Note: the PDK is modified. The flow below ran on ASAP7 with modified .lib files, in which the cells' delays, pin capacitances and power were randomly rescaled. The results are therefore not those of the original ASAP7. The other PDK files (.lef, .gds, wire RC) are unchanged.

<file path="config.mk">
export PLATFORM = asap7
export DESIGN_NAME = receiver_protocol
export DESIGN_NICKNAME = d
export VERILOG_FILES = /design/src/rtl/receiver_protocol.sv
export SDC_FILE = /design/constraint.sdc
export NUM_CORES = 1
export LEC_CHECK = 0
export ABC_AREA = 1
export BUFFER_PORTS_ARGS = -buffer_cell BUFx4_ASAP7_75t_R
export CAP_MARGIN = 15
export CORE_ASPECT_RATIO = 1.25
export CORE_MARGIN = 1
export CORE_UTILIZATION = 55
export CORNER = TC
export DETAILED_ROUTE_END_ITERATION = 10
export PLACE_DENSITY = 0.76
export SKIP_CTS_REPAIR_TIMING = 1
export SLEW_MARGIN = 30
export SYNTH_ARGS = -nofsm -noshare
export SYNTH_HDL_FRONTEND = slang
export SYNTH_SLANG_ARGS = --single-unit
export TC_NLDM_LIB_FILES = /design/modified/asap7sc7p5t_AO_RVT_TT_nldm_211120.lib /design/modified/asap7sc7p5t_INVBUF_RVT_TT_nldm_220122.lib /design/modified/asap7sc7p5t_OA_RVT_TT_nldm_211120.lib /design/modified/asap7sc7p5t_SIMPLE_RVT_TT_nldm_211120.lib /design/modified/asap7sc7p5t_SEQ_RVT_TT_nldm_220123.lib
</file>
<file path="constraint.sdc">
# times in ps, capacitances in fF
create_clock -name clk -period 430 [get_ports clk]
set_input_delay 0 -clock clk [delete_from_list [all_inputs] [get_ports clk]]
set_output_delay 0 -clock clk [all_outputs]
set_load 2 [all_outputs]
</file>
<file path="src/rtl/receiver_protocol.sv">
// Single-wire frame receiver: start bit 1, DATA_W payload bits LSB first, stop bit 0.
// The received payload is held on a valid/ready interface; framing errors and overruns pulse for one cycle.
module receiver_protocol #(
   parameter int DATA_W = 55,
   parameter int CNT_W  = 6
) (
   input  logic              clk,
   input  logic              rst,
   input  logic              S_Data,
   output logic [DATA_W-1:0] RX_Data,
   output logic              RX_Data_Valid,
   input  logic              RX_Ready,
   output logic              Frame_Err,
   output logic              Overrun
);

   typedef enum logic [1:0] {
      IDLE = 2'd0,
      DATA = 2'd1,
      STOP = 2'd2
   } state_t;

   localparam logic [CNT_W-1:0] LAST_CNT = CNT_W'(DATA_W - 1);
   localparam logic [CNT_W-1:0] CNT_ONE  = CNT_W'(1);
   localparam logic [CNT_W-1:0] CNT_ZERO = CNT_W'(0);

   state_t              state_r, state_s;
   logic [CNT_W-1:0]    cnt_r, cnt_s;
   logic [DATA_W-1:0]   shift_r, shift_s;
   logic [DATA_W-1:0]   rx_data_r, rx_data_s;
   logic                rx_valid_r, rx_valid_s;
   logic                frame_err_r, frame_err_s;
   logic                overrun_r, overrun_s;

   // Next-state, datapath and output-register update logic.
   always_comb begin
      state_s     = state_r;
      cnt_s       = cnt_r;
      shift_s     = shift_r;
      rx_data_s   = rx_data_r;
      // A held payload is released when the consumer takes it at this edge.
      rx_valid_s  = rx_valid_r & ~RX_Ready;
      frame_err_s = 1'b0;
      overrun_s   = 1'b0;
      case (state_r)
         IDLE: begin
            if (S_Data) begin
               state_s = DATA;
               cnt_s   = CNT_ZERO;
            end else begin
               state_s = IDLE;
            end
         end
         DATA: begin
            shift_s[cnt_r] = S_Data;
            if (cnt_r == LAST_CNT) begin
               state_s = STOP;
               cnt_s   = CNT_ZERO;
            end else begin
               cnt_s = cnt_r + CNT_ONE;
            end
         end
         STOP: begin
            state_s = IDLE;
            if (S_Data) begin
               frame_err_s = 1'b1;
            end else if (!rx_valid_r || RX_Ready) begin
               // Holding register is free (or being emptied now): load without a bubble.
               rx_data_s  = shift_r;
               rx_valid_s = 1'b1;
            end else begin
               overrun_s = 1'b1;
            end
         end
         default: begin
            state_s = IDLE;
            cnt_s   = CNT_ZERO;
         end
      endcase
   end

   // State and output registers with synchronous reset.
   always_ff @(posedge clk) begin
      if (rst) begin
         state_r     <= IDLE;
         cnt_r       <= CNT_ZERO;
         shift_r     <= {DATA_W{1'b0}};
         rx_data_r   <= {DATA_W{1'b0}};
         rx_valid_r  <= 1'b0;
         frame_err_r <= 1'b0;
         overrun_r   <= 1'b0;
      end else begin
         state_r     <= state_s;
         cnt_r       <= cnt_s;
         shift_r     <= shift_s;
         rx_data_r   <= rx_data_s;
         rx_valid_r  <= rx_valid_s;
         frame_err_r <= frame_err_s;
         overrun_r   <= overrun_s;
      end
   end

   assign RX_Data       = rx_data_r;
   assign RX_Data_Valid = rx_valid_r;
   assign Frame_Err     = frame_err_r;
   assign Overrun       = overrun_r;

endmodule

</file>
<file path="asap7_excerpts/config.mk">
# From asap7/config.mk (excerpt)
# A value set with ?= is a default, which the design's own settings replace.
export DONT_USE_CELLS          = *x1p*_ASAP7* *xp*_ASAP7*
export DONT_USE_CELLS          += SDF* ICG*
export PLACE_DENSITY ?= 0.60
export MIN_ROUTING_LAYER       ?= M2
export MIN_CLK_ROUTING_LAYER   ?= M4
export MAX_ROUTING_LAYER       ?= M7
</file>
<file path="asap7_excerpts/tech.lef">
# From asap7/lef/asap7_tech_1x_201209.lef (excerpt)
LAYER M1
  TYPE ROUTING ;
  DIRECTION VERTICAL ;
  PITCH 0.036 ;
  WIDTH 0.018 ;
END M1
LAYER M2
  TYPE ROUTING ;
  DIRECTION HORIZONTAL ;
  WIDTH 0.018 ;
  PITCH 0.045 0.036 ;
END M2
LAYER M3
  TYPE ROUTING ;
  DIRECTION VERTICAL ;
  PITCH 0.036 ;
  WIDTH 0.018 ;
END M3
LAYER M4
  TYPE ROUTING ;
  DIRECTION HORIZONTAL ;
  PITCH 0.048 ;
  WIDTH 0.024 ;
END M4
LAYER M5
  TYPE ROUTING ;
  DIRECTION VERTICAL ;
  PITCH 0.048 ;
  WIDTH 0.024 ;
END M5
LAYER M6
  TYPE ROUTING ;
  DIRECTION HORIZONTAL ;
  PITCH 0.064 ;
  WIDTH 0.032 ;
END M6
LAYER M7
  TYPE ROUTING ;
  DIRECTION VERTICAL ;
  PITCH 0.064 ;
  WIDTH 0.032 ;
  TYPE ROUTING ;
  DIRECTION VERTICAL ;
END M7
# From asap7/lef/asap7sc7p5t_28_R_1x_220121a.lef (excerpt)
SITE asap7sc7p5t
  CLASS CORE ;
  SIZE 0.054 BY 0.270 ;
END asap7sc7p5t
</file>
<file path="asap7_excerpts/setRC.tcl">
# From asap7/setRC.tcl (excerpt)
# kohm/um and fF/um, for estimates until the routed wires are extracted.
set_layer_rc -layer M2 -resistance 4.62311E-02 -capacitance 1.84542E-01
set_layer_rc -layer M3 -resistance 3.63251E-02 -capacitance 1.53955E-01
set_layer_rc -layer M4 -resistance 2.03083E-02 -capacitance 1.89434E-01
set_layer_rc -layer M5 -resistance 1.93005E-02 -capacitance 1.71593E-01
set_layer_rc -layer M6 -resistance 1.18619E-02 -capacitance 1.76146E-01
set_layer_rc -layer M7 -resistance 1.25311E-02 -capacitance 1.47030E-01
set_wire_rc -signal -resistance 3.23151E-02 -capacitance 1.73323E-01
set_wire_rc -clock -resistance 5.13971E-02 -capacitance 1.44549E-01
</file>
<file path="asap7_excerpts/modified/cells.lib">
/* modified .lib (not the original values) */
/* An excerpt, not the whole library; the values are the modified ones that the flow read. Cells:
   for some kinds of gate, the type with the most total area after synthesis of the first run. Some
   cells of the worst setup path after layout of the first run are included. Delay tables are given
   for some arcs of that path, cut to the rows and columns near its slews and loads. The other
   tables are samples, cut to their first index points. Units and nominal conditions, the same in
   each file, are given once. Other cells, attributes and tables are omitted. */
/* /design/modified/asap7sc7p5t_AO_RVT_TT_nldm_211120.lib (modified) */
library (asap7sc7p5t_AO_RVT_TT_nldm_211120) {
  delay_model : table_lookup;
  capacitive_load_unit (1,ff);
  leakage_power_unit : "1pW";
  time_unit : "1ps";
  voltage_unit : "1V";
  nom_voltage : 0.7;
  lu_table_template (delay_template_7x7_x1) {
    variable_1 : input_net_transition;
    variable_2 : total_output_net_capacitance;
  }
  power_lut_template (power_template_7x7_x1) {
    variable_1 : input_transition_time;
    variable_2 : total_output_net_capacitance;
  }
  cell (AOI211x1_ASAP7_75t_R) {
    area : 0.17496;
    leakage_power () {
      value : 62.9082;
    }
    pin (Y) {
      direction : output;
      function : "(!A1 * !B * !C) + (!A2 * !B * !C)";
      internal_power () {
        related_pin : "C";
        when : "(!A1 * !A2 * !B)";
        rise_power (power_template_7x7_x1) {
          index_1 ("5, 10");
          index_2 ("0.72, 1.44");
          values ( \
            "0.194416, 0.196968", \
            "0.189661, 0.192123" \
          );
        }
      }
    }
    pin (A1) {
      direction : input;
      capacitance : 0.944555;
    }
    pin (A2) {
      direction : input;
      capacitance : 1.04082;
    }
    pin (B) {
      direction : input;
      capacitance : 1.01277;
    }
    pin (C) {
      direction : input;
      capacitance : 1.10882;
    }
  }
  cell (AOI21x1_ASAP7_75t_R) {
    area : 0.11664;
    pin (Y) {
      direction : output;
      function : "(!A1 * !B) + (!A2 * !B)";
      timing () {
        related_pin : "A2";
        timing_sense : negative_unate;
        timing_type : combinational;
        cell_rise (delay_template_7x7_x1) {
          index_1 ("5, 10, 20");
          index_2 ("0.72, 1.44");
          values ( \
            "8.51032, 10.8585", \
            "9.6485, 12.0256", \
            "11.7165, 14.2509" \
          );
        }
      }
    }
    pin (A1) {
      direction : input;
      capacitance : 1.2794;
    }
    pin (A2) {
      direction : input;
      capacitance : 1.10778;
    }
    pin (B) {
      direction : input;
      capacitance : 1.30453;
    }
  }
}
/* /design/modified/asap7sc7p5t_INVBUF_RVT_TT_nldm_220122.lib (modified) */
library (asap7sc7p5t_INVBUF_RVT_TT_nldm_211120) {
  lu_table_template (delay_template_7x7_x1) {
    variable_1 : input_net_transition;
    variable_2 : total_output_net_capacitance;
  }
  cell (BUFx2_ASAP7_75t_R) {
    area : 0.0729;
    leakage_power () {
      value : 113.234;
    }
    pin (Y) {
      direction : output;
      function : "A";
    }
    pin (A) {
      direction : input;
      capacitance : 0.68922;
    }
  }
  cell (BUFx3_ASAP7_75t_R) {
    area : 0.08748;
    pin (Y) {
      direction : output;
      function : "A";
      timing () {
        related_pin : "A";
        timing_sense : positive_unate;
        timing_type : combinational;
        cell_rise (delay_template_7x7_x1) {
          index_1 ("80, 160");
          index_2 ("11.52, 23.04");
          values ( \
            "35.1224, 46.5031", \
            "42.3922, 53.7337" \
          );
        }
      }
    }
    pin (A) {
      direction : input;
      capacitance : 0.812171;
    }
  }
  cell (INVx1_ASAP7_75t_R) {
    area : 0.04374;
    leakage_power () {
      value : 37.8575;
    }
    pin (Y) {
      direction : output;
      function : "!A";
    }
    pin (A) {
      direction : input;
      capacitance : 0.632327;
    }
  }
  cell (INVx3_ASAP7_75t_R) {
    area : 0.0729;
    pin (Y) {
      direction : output;
      function : "!A";
      timing () {
        related_pin : "A";
        timing_sense : negative_unate;
        timing_type : combinational;
        cell_fall (delay_template_7x7_x1) {
          index_1 ("20, 40, 80");
          index_2 ("1.44, 2.88, 5.76");
          values ( \
            "6.54113, 8.57048, 11.6768", \
            "8.50325, 11.3272, 15.5923", \
            "10.9805, 14.9173, 20.8501" \
          );
        }
      }
    }
    pin (A) {
      direction : input;
      capacitance : 1.8022;
    }
  }
}
/* /design/modified/asap7sc7p5t_OA_RVT_TT_nldm_211120.lib (modified) */
library (asap7sc7p5t_OA_RVT_TT_nldm_211120) {
  lu_table_template (delay_template_7x7_x1) {
    variable_1 : input_net_transition;
    variable_2 : total_output_net_capacitance;
  }
  cell (OAI21x1_ASAP7_75t_R) {
    area : 0.11664;
    leakage_power () {
      value : 81.2493;
    }
    pin (Y) {
      direction : output;
      function : "(!A1 * !A2) + (!B)";
      timing () {
        related_pin : "A1";
        timing_sense : negative_unate;
        timing_type : combinational;
        cell_rise (delay_template_7x7_x1) {
          index_1 ("5, 10, 20");
          index_2 ("0.72, 1.44, 2.88");
          values ( \
            "9.91834, 12.6541, 18.0837", \
            "11.3747, 14.1379, 19.6018", \
            "14.3954, 17.3021, 22.7849" \
          );
        }
      }
    }
    pin (A1) {
      direction : input;
      capacitance : 1.14577;
    }
    pin (A2) {
      direction : input;
      capacitance : 0.981072;
    }
    pin (B) {
      direction : input;
      capacitance : 1.28821;
    }
  }
}
/* /design/modified/asap7sc7p5t_SIMPLE_RVT_TT_nldm_211120.lib (modified) */
library (asap7sc7p5t_SIMPLE_RVT_TT_nldm_211120) {
  lu_table_template (delay_template_7x7_x1) {
    variable_1 : input_net_transition;
    variable_2 : total_output_net_capacitance;
  }
  power_lut_template (power_template_7x7_x1) {
    variable_1 : input_transition_time;
    variable_2 : total_output_net_capacitance;
  }
  cell (AND2x2_ASAP7_75t_R) {
    area : 0.08748;
    leakage_power () {
      value : 173.752;
    }
    pin (Y) {
      direction : output;
      function : "(A * B)";
      timing () {
        related_pin : "A";
        timing_sense : positive_unate;
        timing_type : combinational;
        cell_rise (delay_template_7x7_x1) {
          index_1 ("5, 10");
          index_2 ("1.44, 2.88, 5.76");
          values ( \
            "15.1086, 17.8946, 22.7351", \
            "16.0504, 18.828, 23.6871" \
          );
        }
      }
    }
    pin (A) {
      direction : input;
      capacitance : 0.66699;
    }
    pin (B) {
      direction : input;
      capacitance : 0.726324;
    }
  }
  cell (NAND2x1_ASAP7_75t_R) {
    area : 0.08748;
    leakage_power () {
      value : 67.5143;
    }
    pin (Y) {
      direction : output;
      function : "(!A) + (!B)";
      timing () {
        related_pin : "B";
        timing_sense : negative_unate;
        timing_type : combinational;
        cell_rise (delay_template_7x7_x1) {
          index_1 ("5, 10, 20, 40, 80");
          index_2 ("1.44, 2.88, 5.76, 11.52, 23.04");
          values ( \
            "6.54508, 9.88614, 16.4302, 29.4108, 55.3084", \
            "7.5061, 10.8541, 17.4376, 30.4333, 56.3185", \
            "9.56454, 12.9114, 19.4657, 32.5395, 58.4073", \
            "12.832, 17.0351, 23.8352, 36.823, 62.855", \
            "17.497, 23.191, 31.853, 45.2517, 71.0391" \
          );
        }
        cell_fall (delay_template_7x7_x1) {
          index_1 ("10, 20, 40");
          index_2 ("0.72, 1.44");
          values ( \
            "4.64193, 5.85646", \
            "5.82301, 7.47202", \
            "7.35511, 9.63254" \
          );
        }
      }
      internal_power () {
        related_pin : "B";
        rise_power (power_template_7x7_x1) {
          index_1 ("5, 10");
          index_2 ("0.72, 1.44");
          values ( \
            "0.168689, 0.175399", \
            "0.162052, 0.16731" \
          );
        }
      }
    }
    pin (A) {
      direction : input;
      capacitance : 1.13871;
    }
    pin (B) {
      direction : input;
      capacitance : 1.13888;
    }
  }
  cell (NOR2x1_ASAP7_75t_R) {
    area : 0.08748;
    leakage_power () {
      value : 64.8296;
    }
    pin (Y) {
      direction : output;
      function : "(!A * !B)";
    }
    pin (A) {
      direction : input;
      capacitance : 0.981333;
    }
    pin (B) {
      direction : input;
      capacitance : 0.996836;
    }
  }
  cell (NOR2x2_ASAP7_75t_R) {
    area : 0.1458;
    pin (Y) {
      direction : output;
      function : "(!A * !B)";
      timing () {
        related_pin : "A";
        timing_sense : negative_unate;
        timing_type : combinational;
        cell_fall (delay_template_7x7_x1) {
          index_1 ("40, 80");
          index_2 ("5.76, 11.52");
          values ( \
            "23.5148, 31.7449", \
            "31.6981, 42.6713" \
          );
        }
      }
    }
    pin (A) {
      direction : input;
      capacitance : 1.89217;
    }
    pin (B) {
      direction : input;
      capacitance : 2.00981;
    }
  }
  cell (OR4x1_ASAP7_75t_R) {
    area : 0.10206;
    leakage_power () {
      value : 95.0448;
    }
    pin (Y) {
      direction : output;
      function : "(A) + (B) + (C) + (D)";
      timing () {
        related_pin : "A";
        timing_sense : positive_unate;
        timing_type : combinational;
        cell_rise (delay_template_7x7_x1) {
          index_1 ("5, 10");
          index_2 ("0.72, 1.44, 2.88");
          values ( \
            "7.42307, 9.10921, 12.3119", \
            "8.35527, 10.0334, 13.2391" \
          );
        }
      }
    }
    pin (A) {
      direction : input;
      capacitance : 0.661754;
    }
    pin (B) {
      direction : input;
      capacitance : 0.612559;
    }
    pin (C) {
      direction : input;
      capacitance : 0.608032;
    }
    pin (D) {
      direction : input;
      capacitance : 0.629628;
    }
  }
  cell (XOR2x2_ASAP7_75t_R) {
    area : 0.16038;
    leakage_power () {
      value : 181.864;
    }
    pin (Y) {
      direction : output;
      function : "(A * !B) + (!A * B)";
      timing () {
        related_pin : "A";
        timing_sense : positive_unate;
        timing_type : combinational;
        when : "!B";
        cell_rise (delay_template_7x7_x1) {
          index_1 ("5, 10");
          index_2 ("1.44, 2.88");
          values ( \
            "17.9179, 20.9567", \
            "18.8562, 21.893" \
          );
        }
      }
    }
    pin (A) {
      direction : input;
      capacitance : 0.920837;
    }
    pin (B) {
      direction : input;
      capacitance : 0.972031;
    }
  }
}
/* /design/modified/asap7sc7p5t_SEQ_RVT_TT_nldm_220123.lib (modified) */
library (asap7sc7p5t_SEQ_RVT_TT_nldm_220123) {
  lu_table_template (delay_template_7x7) {
    variable_1 : input_net_transition;
    variable_2 : total_output_net_capacitance;
  }
  power_lut_template (passive_power_template_7x1) {
    variable_1 : input_transition_time;
  }
  cell (DFFHQNx1_ASAP7_75t_R) {
    area : 0.2916;
    leakage_power () {
      value : 167.708;
    }
    pin (QN) {
      direction : output;
      function : "IQN";
      timing () {
        related_pin : "CLK";
        timing_sense : non_unate;
        timing_type : rising_edge;
        cell_rise (delay_template_7x7) {
          index_1 ("5, 10, 20, 40");
          index_2 ("5.76, 11.52");
          values ( \
            "59.132, 78.2761", \
            "60.5342, 79.6784", \
            "63.1747, 82.3187", \
            "67.5523, 86.7073" \
          );
        }
      }
    }
    pin (CLK) {
      direction : input;
      capacitance : 0.498473;
      internal_power () {
        when : "(!D * !QN)";
        fall_power (passive_power_template_7x1) {
          index_1 ("5, 10");
          values ( \
            "0.424639, 0.4221" \
          );
        }
      }
    }
    pin (D) {
      direction : input;
      capacitance : 0.586763;
    }
    ff (IQN,IQNN) {
      clocked_on : "CLK";
      next_state : "!D";
    }
  }
}
</file>
The following results are with the modified .lib, not the original.
# Yosys cells after proc, flatten, opt, wreduce, memory -nomap -nowiden
# Index checks and enable logic that the tools add are counted.
# totals
ff_bits	121
output_inout_bits	58
word_cells	41
# classes
n_addsub	1
n_lt_le_gt_ge	2
eq_ne	5
muxes	14
n_bitwise	4
n_reduce_logical	8
# op_table
op	n
55-bit bitwise mux	1
6-bit case mux with 3 select lines	1
6-bit 2-to-1 mux	2
6-bit by 7-bit less-than comparator with 1-bit output, second input constant	1
1-bit 2-to-1 mux	7
6-bit by 1-bit adder with 6-bit output, second input constant	1
1-bit demux with 6-bit select	1
6-bit == test, second input constant	1
6-bit by 1-bit >= comparator with 1-bit output, second input constant	1
2-bit != test, second input constant	2
2-bit case mux with 2 select lines	1
1-bit inverter	3
3-bit AND reduction	1
3-bit OR reduction	1
2-bit by 1-bit == test with 1-bit output, second input constant	1
2-bit == test, second input constant	1
2-bit logical NOT	1
2-bit 2-to-1 mux	1
2-bit AND reduction	1
2-bit OR reduction	1
1-bit bitwise AND	1
1-bit logical AND	1
1-bit logical NOT	1
1-bit logical OR	1

# Logic depth before layout (Yosys ltp)
# Gate-level depths: netlist of the first run.
# depth
depth_word	5
depth_mapped	9
ltp_nobuf	8

# Worst setup path after synthesis of the first run
# No wires, ideal clock.
# synth_path
kind	flip-flop to flip-flop
startpoint	register cnt_r[3]
endpoint	register state_r[0]
setup_time_ps	17.0
t_arrival_ps	159.4
required_time_ps	413.0
setup_slack_ps	253.6
path_stages_with_launch	6
n_path_buf	0
period_less_slack_ps	176.4
cell_sequence	DFFHQNx1 INVx2 NOR3x1 AOI21x1 INVx2 AOI21x1
# synth_via
elab_chain_len	2
# synth_lines
element	line_no	text
start, declared	28	logic [CNT_W-1:0] cnt_r, cnt_s;
start signal, assigned	94	cnt_r <= cnt_s;
6-bit == test	56	if (cnt_r == LAST_CNT) begin
2-bit != test (no source line)	n/a	
end signal, assigned	93	state_r <= state_s;
end, declared	27	state_t state_r, state_s;
# No other way between the ends.
# A chain may end at the register's enable or synchronous reset.

# Final worst setup path of the first run
# layout_path
startpoint	register state_r[0]
endpoint	register shift_r[36]
# layout_via
elab_chain_len	1
# layout_lines
element	line_no	text
2-bit by 1-bit == test with 1-bit output	45	case (state_r)
end signal, assigned	87	shift_r <= {DATA_W{1'b0}};
end signal, assigned	95	shift_r <= shift_s;
end, declared	29	logic [DATA_W-1:0] shift_r, shift_s;
# No other way between the ends.

# Use of the excerpt's cells after synthesis of the first run
# synth_cell_usage
lib_cell	n	total_area_um2
DFFHQNx1	121	35.284
AOI211x1	50	8.748
NAND2x1	86	7.523
NOR2x1	79	6.911
AOI21x1	58	6.765
INVx1	125	5.468
OR4x1	46	4.695
BUFx2	30	2.187
BUFx3	11	0.962
OAI21x1	8	0.933
AND2x2	6	0.525
NOR2x2	2	0.292
XOR2x2	1	0.160
INVx3	2	0.146
other types (13)	83	8.690
total	708	89.288

# Slew, load and delay along the final worst setup path of the first run
# Loads are pin plus wire capacitance. Wire resistance can move a delay away from a plain table lookup.
# layout_launch
kind	flip-flop to flip-flop
launch_clk_at_ps	65.8
# layout_arcs
lib_cell	pins	edge_in_out	wire_delay_in_ps	input_slew_ps	output_load_fF	arc_delay_ps
DFFHQNx1	CLK -> QN	rise -> rise	0.0	10.9	6.67	63.6
INVx3	A -> Y	rise -> fall	0.6	57.1	2.84	12.6
NAND2x1	B -> Y	fall -> rise	0.2	14.6	20.44	48.8
BUFx3	A -> Y	rise -> rise	0.9	114.0	17.51	43.1
NOR2x2	A -> Y	rise -> fall	1.9	44.8	7.69	27.1
NAND2x1	B -> Y	fall -> rise	0.6	32.4	1.59	11.9
NAND2x1	B -> Y	rise -> fall	0.3	15.7	1.18	6.2
AOI21x1	A2 -> Y	fall -> rise	0.1	7.2	0.84	9.4
# layout_capture
t_arrival_ps	293.0
required_time_ps	480.6
setup_slack_ps	187.5

The following results are with the modified .lib, not the original.
==> results of run 1 <==
-- state kept, by name, summed over array words and instances, names as in the netlist --
register,cells
RX_Data,55
Frame_Err,1
shift_r,55
state_r,2
RX_Data_Valid,1
cnt_r,6
Overrun,1
-- logic make-up (layout without fill, tap and decap cells) --
logic type | count (synthesis) | after routing | share of synthesized area
AND/OR/NAND/NOR | 278 | 278 | 0.284
buffers and inverters | 185 | 239 | 0.128
flip-flops | 121 | 121 | 0.395
XOR/XNOR | 1 | 1 | 0.00180
AO/OA/AOI/OAI | 123 | 123 | 0.192
-- per-layer routing --
| layer | vias to the layer above | GRT usage |
|---|---|---|
| M1 | 2355 | - |
| M2 | 3075 | 0.197 |
| M3 | 253 | 0.189 |
| M4 | 60 | 0.0276 |
| M5 | 3 | 0.0314 |
| M6 | 0 | 0 |
| M7 | - | 0 |
-- metrics by stage --
stage,utilization,cell area (um2),hold WS [ps],total power (W)
5_1_grt,0.624,99.4,4.24,0.000625
2_1_floorplan,-,89.3,11.6,0.000289
3_5_place_dp,0.589,93.7,29.8,0.000291
6_report,0.624,99.4,2.09,0.000609
4_1_cts,0.620,98.7,-40.4,0.000612
3_3_place_gp,0.589,93.7,30.0,0.000290
-- final timing paths --
check,start,endpoint,cells after the start
max,state_r[0],shift_r[36],7
min,rst,RX_Data[22],3
max reg2reg,state_r[0],shift_r[36],7
min reg2reg,RX_Data[6],RX_Data[6],1
-- report_power, final --
part / internal, W / total [W] / switching [W]
sequential: 0.000250 / 0.000252 / 0.00000165
combinational: 0.00000625 / 0.0000341 / 0.0000278
clock: 0.000162 / 0.000323 / 0.000161
total: 0.000419 / 0.000609 / 0.000191
-- critical path: stages, from the launching register on --
cell      delay (ps)
DFFHQNx1          64
INVx3             13
NAND2x1           49
BUFx3             43
NOR2x2            27
NAND2x1           12
NAND2x1            6
AOI21x1            9
-- placed cells by master, fill, tap and decap left out, drive strengths merged --
master and n:
OR2 2, NAND3 2, OR4 46, AND2 6
INV 145, XOR2 1, NAND2 86, NOR3 1
BUF 93, NOR2 81, DFFHQN 121, AND3 4
AO21 4, OA21 3, CKINVDC 1, OAI21 8
OR3 49, AOI21 58, AND4 1, AOI211 50
-- layout make-up --
class,instances,area [um2],share of cell area
Timing Repair Buffer,74,7.46,0.0751
Clock inverter,13,1.34,0.0135
Sequential cell,121,35.3,0.355
Inverter,133,5.96,0.0600
Tap cell,104,3.03,0.0305
Clock buffer,19,3.69,0.0371
Multi-Input combinational cell,402,42.6,0.429
==> results.py, run 1 <==
metrics = {
    "status": {
        "status": "finished clean",
    },
    "placement": {
        "place.gp.congestion": 0.548,
        "hpwlAfterDp_mm": 1.04,
        "pre_cts_ws_ps": 196,
        "dp_cells": 825,
        "port_buffers": 61,
    },
    "sta": {
        "setup_tns_ps": 0,
        "setup_viol": 0,
        "rsz0062_at_grt": "false",
        "setup_ws_ps": 188,
        "finalCritPeriodShare": 0.564,
        "skew_ps": 4.69,
        "fmax_ghz": 4.12,
        "period_minus_slack_ps": 242,
        "worst_pin_slew_ps": 213,
        "drv_slew": 0,
        "hold_viol_final": 0,
        "max_slew_margin": 0.336,
    },
    "yosys": {
        "synth_commonest_cells": "INVx1, DFFHQNx1, NAND2x1",
        "synth_nets": 712,
        "syn_area_um2": 89.3,
        "synth_most_common_cell": "INVx1",
        "synth_ff_type": "DFFHQNx1",
        "syn_avg_cell_area_um2": 0.126,
        "netlist.area_leader.share": 0.395,
        "synthCells": 708,
        "ys_ff_latch": 121,
        "synth_top_cell_by_area": "DFFHQNx1",
        "yosysUniqueCellTypes": 27,
        "ys_seq_area_frac": 0.395,
        "synthArstFlopShare": 0,
        "synth_area_leaders": "DFFHQNx1, AOI211x1, NAND2x1",
        "yosys_warnings": 1,
    },
    "route": {
        "drtIter0Drc": 79,
        "route.detailed.drc": 0,
        "m2_length_um": 586,
        "avgViaCountPerCell": 6.64,
        "ant_nets": 0,
        "firstDrtPassIters": 4,
        "dr_wl_m3_um": 811,
        "wl_per_cell_um": 1.81,
        "routed_wirelength_mm": 1.57,
        "route.vias.total": 5746,
        "wl_m4_um": 111,
    },
    "floorplanning": {
        "die_h_um": 16.2,
        "core_um2": 159,
        "die_x_um": 13.4,
        "start_util": 0.561,
        "die_area_um2": 218,
        "num_rows": 52,
        "ios": 62,
    },
    "critical_path": {
        "end_kind": "register",
        "cp-start-kind": "register",
        "critPathRequiredTime_ps": 481,
        "critical_path_peak_fanout": 25,
        "r2r_setup_slack_ps": 188,
        "criticalPathCategory": "reg -> reg",
        "arrival_ps": 293,
    },
    "layout": {
        "n_antenna_cell": 0,
        "final_nets": 753,
        "drive_gt1_frac": 0.169,
        "nFillCells": 856,
        "syn2layout_area_growth_pct": 11.3,
        "fin_cells": 866,
    },
    "cts": {
        "cts_tree": "built",
        "h-tree-depth": 4,
        "root_buffer": "BUFx4",
        "cts_sinks": 121,
        "path_clk_slew_ps": 11,
        "cts_buffers": 17,
        "clk_latency_ps": 68,
        "cts_buffer_depth": 2,
    },
    "power_and_ir_drop": {
        "vdd_ir_drop_max_uv": 2160,
        "leakage_nw": 73.0,
        "powerDensity_mw_per_mm2": 6130,
    },
    "global_route": {
        "grt_pass1_wl_mm": 2.59,
        "grt.total_usage": 0.0916,
        "grt_pass1_vias": 5518,
        "overflow": 0,
        "grt_max_degree": 60,
    },
    "flow_run": {
        "maxCapViolCount": 0,
    },
    "worst_hold_path": {
        "hold_class": "in -> reg",
    },
}
(Power assumes the default switching activity.)
==> run 2, diff against run 1 <==
==> constraint.sdc (replaced) <==
# times in ps, capacitances in fF
create_clock -name clk -period 250 [get_ports clk]
set_input_delay 0 -clock clk [delete_from_list [all_inputs] [get_ports clk]]
set_output_delay 0 -clock clk [all_outputs]
set_load 2 [all_outputs]
The following results are with the modified .lib, not the original.
==> run 2 against run 1 <==
  * Via count up 1.9%
  * Worst hold slack better by 2.7 ps
  * First-iteration DRC count increased by 51%
  * Non-clock buffer count grew 12
  * Register-to-register slack got worse by 140 ps
  * Count of clock-buffer cells in the layout is 8 higher
  * Die area did not move
  * Global-route usage barely moved
  * Cell count increased by 1.3%
  * Critical path depth is 1 lower
  * Cell area grew 1.3%
  * Wire length hardly changed
==> results.py, run 2 (synthesis gave the netlist of run 1 again) <==
metrics = {
    "power_and_ir_drop": {
        "power_w": 0.00108,
        "intPower_w": 0.000778,
        "combPwrFrac": 0.059,
        "pwr-share-clk": 0.540,
        "leakage_nw": 75.1,
        "switching_power_w": 0.000302,
        "power_frac_seq": 0.401,
        "vdd_ir_drop_max_uv": 3120,
        "switching_share": 0.279,
        "powerDensity_mw_per_mm2": 10700,
    },
    "global_route": {
        "overflow": 0,
        "use_m3": 0.196,
        "grt_pass1_vias": 5494,
        "grt_max_degree": 47,
        "m2_usage": 0.189,
        "grt_pass1_wl_mm": 2.55,
        "use_m4": 0.0283,
        "busiest_layer": "M3",
        "grt.total_usage": 0.0913,
    },
    "critical_path": {
        "criticalPathCategory": "reg -> reg",
        "cp-startpoint": "state_r[1]",
        "reg2reg_depth": 6,
        "cp-start-kind": "register",
        "end_kind": "register",
        "r2r_setup_slack_ps": 46,
        "critical_path_peak_fanout": 46,
        "r2r-end": "RX_Data[15]",
        "arrival_ps": 254,
        "critPathRequiredTime_ps": 300,
        "worstReg2RegStart": "state_r[1]",
        "critPathCapture": "RX_Data[15]",
    },
    "placement": {
        "dp_cells": 834,
        "port_buffers": 61,
        "place.gp.congestion": 0.578,
        "hpwlAfterDp_mm": 1.08,
        "dpl_cell_area_um2": 94.6,
    },
    "cts": {
        "cts_tree": "built",
        "path_clk_slew_ps": 11,
        "clk_latency_ps": 66,
        "cts_sinks": 121,
        "cts_buffer_depth": 2,
        "h-tree-depth": 4,
        "cts_buffers": 17,
        "root_buffer": "BUFx4",
    },
    "sta": {
        "holdWs_ps": 4.77,
        "period_minus_slack_ps": 204,
        "worst_pin_slew_ps": 125,
        "hold_viol_final": 0,
        "max_slew_margin": 0.610,
        "skew_ps": 4.18,
        "drv_slew": 0,
        "fmax_ghz": 4.89,
        "finalCritPeriodShare": 0.818,
        "setup_viol": 0,
        "setup_tns_ps": 0,
        "rsz0062_at_grt": "false",
    },
    "route": {
        "ant_nets": 0,
        "route.vias.total": 5855,
        "firstDrtPassIters": 4,
        "routed_wirelength_mm": 1.57,
        "wl_per_cell_um": 1.79,
        "route.detailed.drc": 0,
        "avgViaCountPerCell": 6.68,
        "drtIter0Drc": 119,
    },
    "layout": {
        "drive_gt1_frac": 0.180,
        "finalInstanceArea_um2": 101,
        "n_antenna_cell": 0,
        "syn2layout_area_growth_pct": 12.8,
        "fin_cells": 877,
        "final_common_cell": "INVx1",
        "final_nets": 765,
        "final_cell_mix": "INVx1, DFFHQNx1, NAND2x1",
        "nFillCells": 816,
    },
    "floorplanning": {
        "die_x_um": 13.4,
        "core_um2": 159,
        "ios": 62,
        "die_area_um2": 218,
        "start_util": 0.561,
        "die_h_um": 16.2,
        "num_rows": 52,
    },
    "worst_hold_path": {
        "hold_class": "in -> reg",
    },
    "flow_run": {
        "maxCapViolCount": 0,
    },
    "status": {
        "status": "finished clean",
    },
}
run 2: cell types whose count changed in the layout (fill, tap and decap cells not counted), sizes merged:
cell,previous run,this run
BUF,93,113
CKINVDC,1,0
INV,145,137
run 2: per-stage QoR:
stage               worst slack (ps)  utilization
detailed placement              54.9        0.594
global route                    40.8        0.632
floorplan                       73.6            -
finish                          45.5        0.632
global placement                57.3        0.594
CTS                             54.4        0.627
run 2: critical path: stages, from the launching register on:
cell and delay [ps]:
DFFHQNx1 56, INVx2 17, NAND2x1 8, OR3x1 15, BUFx6f 23, NOR2x1 24
AOI211x1 15
run 2: worst min path at each step:
stage	startpoint	to	slack, ps	cells past startpoint
finish	S_Data	shift_r[9]	5	6
detailed placement	RX_Ready	Overrun	29	3
floorplan	RX_Ready	Overrun	12	2
global route	S_Data	shift_r[50]	2	6
global placement	RX_Ready	Overrun	29	3
CTS	RX_Ready	Overrun	-40	3
run 2: power groups by stage:
stage	registers (W)	clock network [W]	logic [W]
global placement	0.000443	0	0.0000597
finish	0.000433	0.000583	0.0000635
global route	0.000433	0.000608	0.0000659
detailed placement	0.000443	0	0.0000607
floorplan	0.000443	0	0.0000545
CTS	0.000433	0.000588	0.0000607
run 2: layout make-up:
type / count / area, um2 / share of cell area
clock buffer: 27 / 4.94 / 0.0491
inverter: 133 / 5.96 / 0.0592
tap: 104 / 3.03 / 0.0301
timing repair buffer: 86 / 8.59 / 0.0853
multi-input combinational: 402 / 42.6 / 0.423
sequential: 121 / 35.3 / 0.350
clock inverter: 4 / 0.262 / 0.00261
run 2: metal layers:
metal / vias to the layer above / wire, um
M2: 3135 / 576
M6: 0 / 0
M4: 55 / 105
M3: 287 / 840
M5: 0 / 43
M1: 2378 / -
M7: - / 0
==> run 3, diff against run 2 <==
==> constraint.sdc (replaced) <==
# times in ps, capacitances in fF
create_clock -name clk -period 200 [get_ports clk]
set_input_delay 0 -clock clk [delete_from_list [all_inputs] [get_ports clk]]
set_output_delay 0 -clock clk [all_outputs]
set_load 2 [all_outputs]
The following results are with the modified .lib, not the original.
==> run 3 against run 2 <==
  * Power is 21% higher
  * Cell area is 1.1% higher
  * Cell count is 1.8% higher
  * Utilization is 0.68 points higher
  * Highest routed layer unchanged
  * Via count is 2.9% lower
  * Sequential cell count stayed put
==> results.py, run 3 (synthesis gave the netlist of run 1 again) <==
metrics = {
    "critical_path": {
        "critical_path_peak_fanout": 46,
        "end_kind": "register",
        "critPathRequiredTime_ps": 251,
        "criticalPathCategory": "reg -> reg",
        "arrival_ps": 243,
        "cp-start-kind": "register",
    },
    "sta": {
        "max_slew_margin": 0.662,
        "worst_pin_slew_ps": 108,
        "setup_tns_ps": 0,
        "period_minus_slack_ps": 192,
        "fmax_ghz": 5.21,
        "setup_viol": 0,
        "hold_viol_final": 0,
        "rsz0062_at_grt": "false",
        "drv_slew": 0,
        "skew_ps": 4.05,
        "finalCritPeriodShare": 0.960,
    },
    "route": {
        "wl_per_cell_um": 1.77,
        "routed_wirelength_mm": 1.58,
        "drtIter0Drc": 89,
        "ant_nets": 0,
        "avgViaCountPerCell": 6.37,
        "route.vias.total": 5686,
        "firstDrtPassIters": 3,
        "route.detailed.drc": 0,
    },
    "layout": {
        "multi_input_area_um2": 42.6,
        "fin_cells": 893,
        "seqCellArea_um2": 35.3,
        "final_cell_mix": "INVx1, DFFHQNx1, NAND2x1",
        "n_antenna_cell": 0,
        "nFillCells": 817,
        "finalInstanceArea_um2": 102,
        "drive_gt1_frac": 0.195,
        "syn2layout_area_growth_pct": 14.0,
        "final_common_cell": "INVx1",
        "final_nets": 780,
    },
    "cts": {
        "h-tree-depth": 4,
        "cts_tree": "built",
        "cts_buffer_depth": 2,
        "cts_sinks": 121,
        "root_buffer": "BUFx4",
        "clk_latency_ps": 66,
        "path_clk_slew_ps": 11,
        "cts_buffers": 17,
    },
    "placement": {
        "hpwlAfterDp_mm": 1.09,
        "dp_cells": 850,
        "dpl_cell_area_um2": 96.2,
        "place.gp.congestion": 0.562,
        "port_buffers": 61,
    },
    "status": {
        "status": "finished clean",
    },
    "floorplanning": {
        "die_x_um": 13.4,
        "num_rows": 52,
        "die_area_um2": 218,
        "core_um2": 159,
        "start_util": 0.561,
        "ios": 62,
        "die_h_um": 16.2,
    },
    "worst_hold_path": {
        "hold_class": "in -> reg",
    },
    "global_route": {
        "grt_pass1_vias": 5516,
        "overflow": 0,
        "grt_pass1_wl_mm": 2.58,
        "grt_max_degree": 47,
        "grt.total_usage": 0.0921,
    },
    "power_and_ir_drop": {
        "powerDensity_mw_per_mm2": 12800,
        "vdd_ir_drop_max_uv": 5060,
        "leakage_nw": 77.3,
    },
    "flow_run": {
        "maxCapViolCount": 0,
    },
}
[run 3: final timing paths]
kind / slack [ps] / depth (start not counted) / from / endpoint
worst max-delay path: 8 / 6 / state_r[1] / RX_Data[21]
worst min register to register: 46 / 2 / shift_r[31] / RX_Data[31]
worst max register to register: 8 / 6 / state_r[1] / RX_Data[21]
worst min-delay path: 1 / 5 / rst / RX_Data[27]
[run 3: final cells by class]
class	instances	share of cell area
sequential	121	0.347
inverter	133	0.0586
multi-input combinational	402	0.419
clock inverter	12	0.00874
tap	104	0.0298
clock buffer	20	0.0377
timing repair buffer	101	0.0997
[run 3: per-layer routing]
metal / track usage / vias up / routed length (um)
M3: 0.196 / 233 / 826
M4: 0.0296 / 51 / 106
M1: - / 2409 / -
M6: 0 / 0 / 0
M7: 0 / - / 0
M2: 0.194 / 2993 / 603
M5: 0.0264 / 0 / 45
[run 3: through the flow]
| stage | utilization | power (W) | setup slack (ps) | hold slack (ps) |
|---|---|---|---|---|
| 2_1_floorplan | - | 0.000622 | 23.6 | 11.6 |
| 3_3_place_gp | 0.604 | 0.000633 | 19.6 | 29.3 |
| 3_5_place_dp | 0.604 | 0.000634 | 14.0 | 29.6 |
| 4_1_cts | 0.634 | 0.00131 | 12.3 | -40.8 |
| 5_1_grt | 0.639 | 0.00134 | 4.31 | 3.17 |
| 6_report | 0.639 | 0.00131 | 7.92 | 1.42 |
[run 3: critical path, stage by stage, from the launching register on]
cell,delay [ps]
DFFHQNx1,56
INVx2,16
NAND2x1,8
OR3x1,14
BUFx10,23
NOR2x1,20
AOI211x1,14
[run 3: report_power, final]
| group | switching (W) | internal, W | total, W |
|---|---|---|---|
| Sequential | 0.00000255 | 0.000539 | 0.000541 |
| Combinational | 0.0000639 | 0.0000196 | 0.0000836 |
| Clock | 0.000331 | 0.000350 | 0.000681 |
| Total | 0.000397 | 0.000908 | 0.00131 |
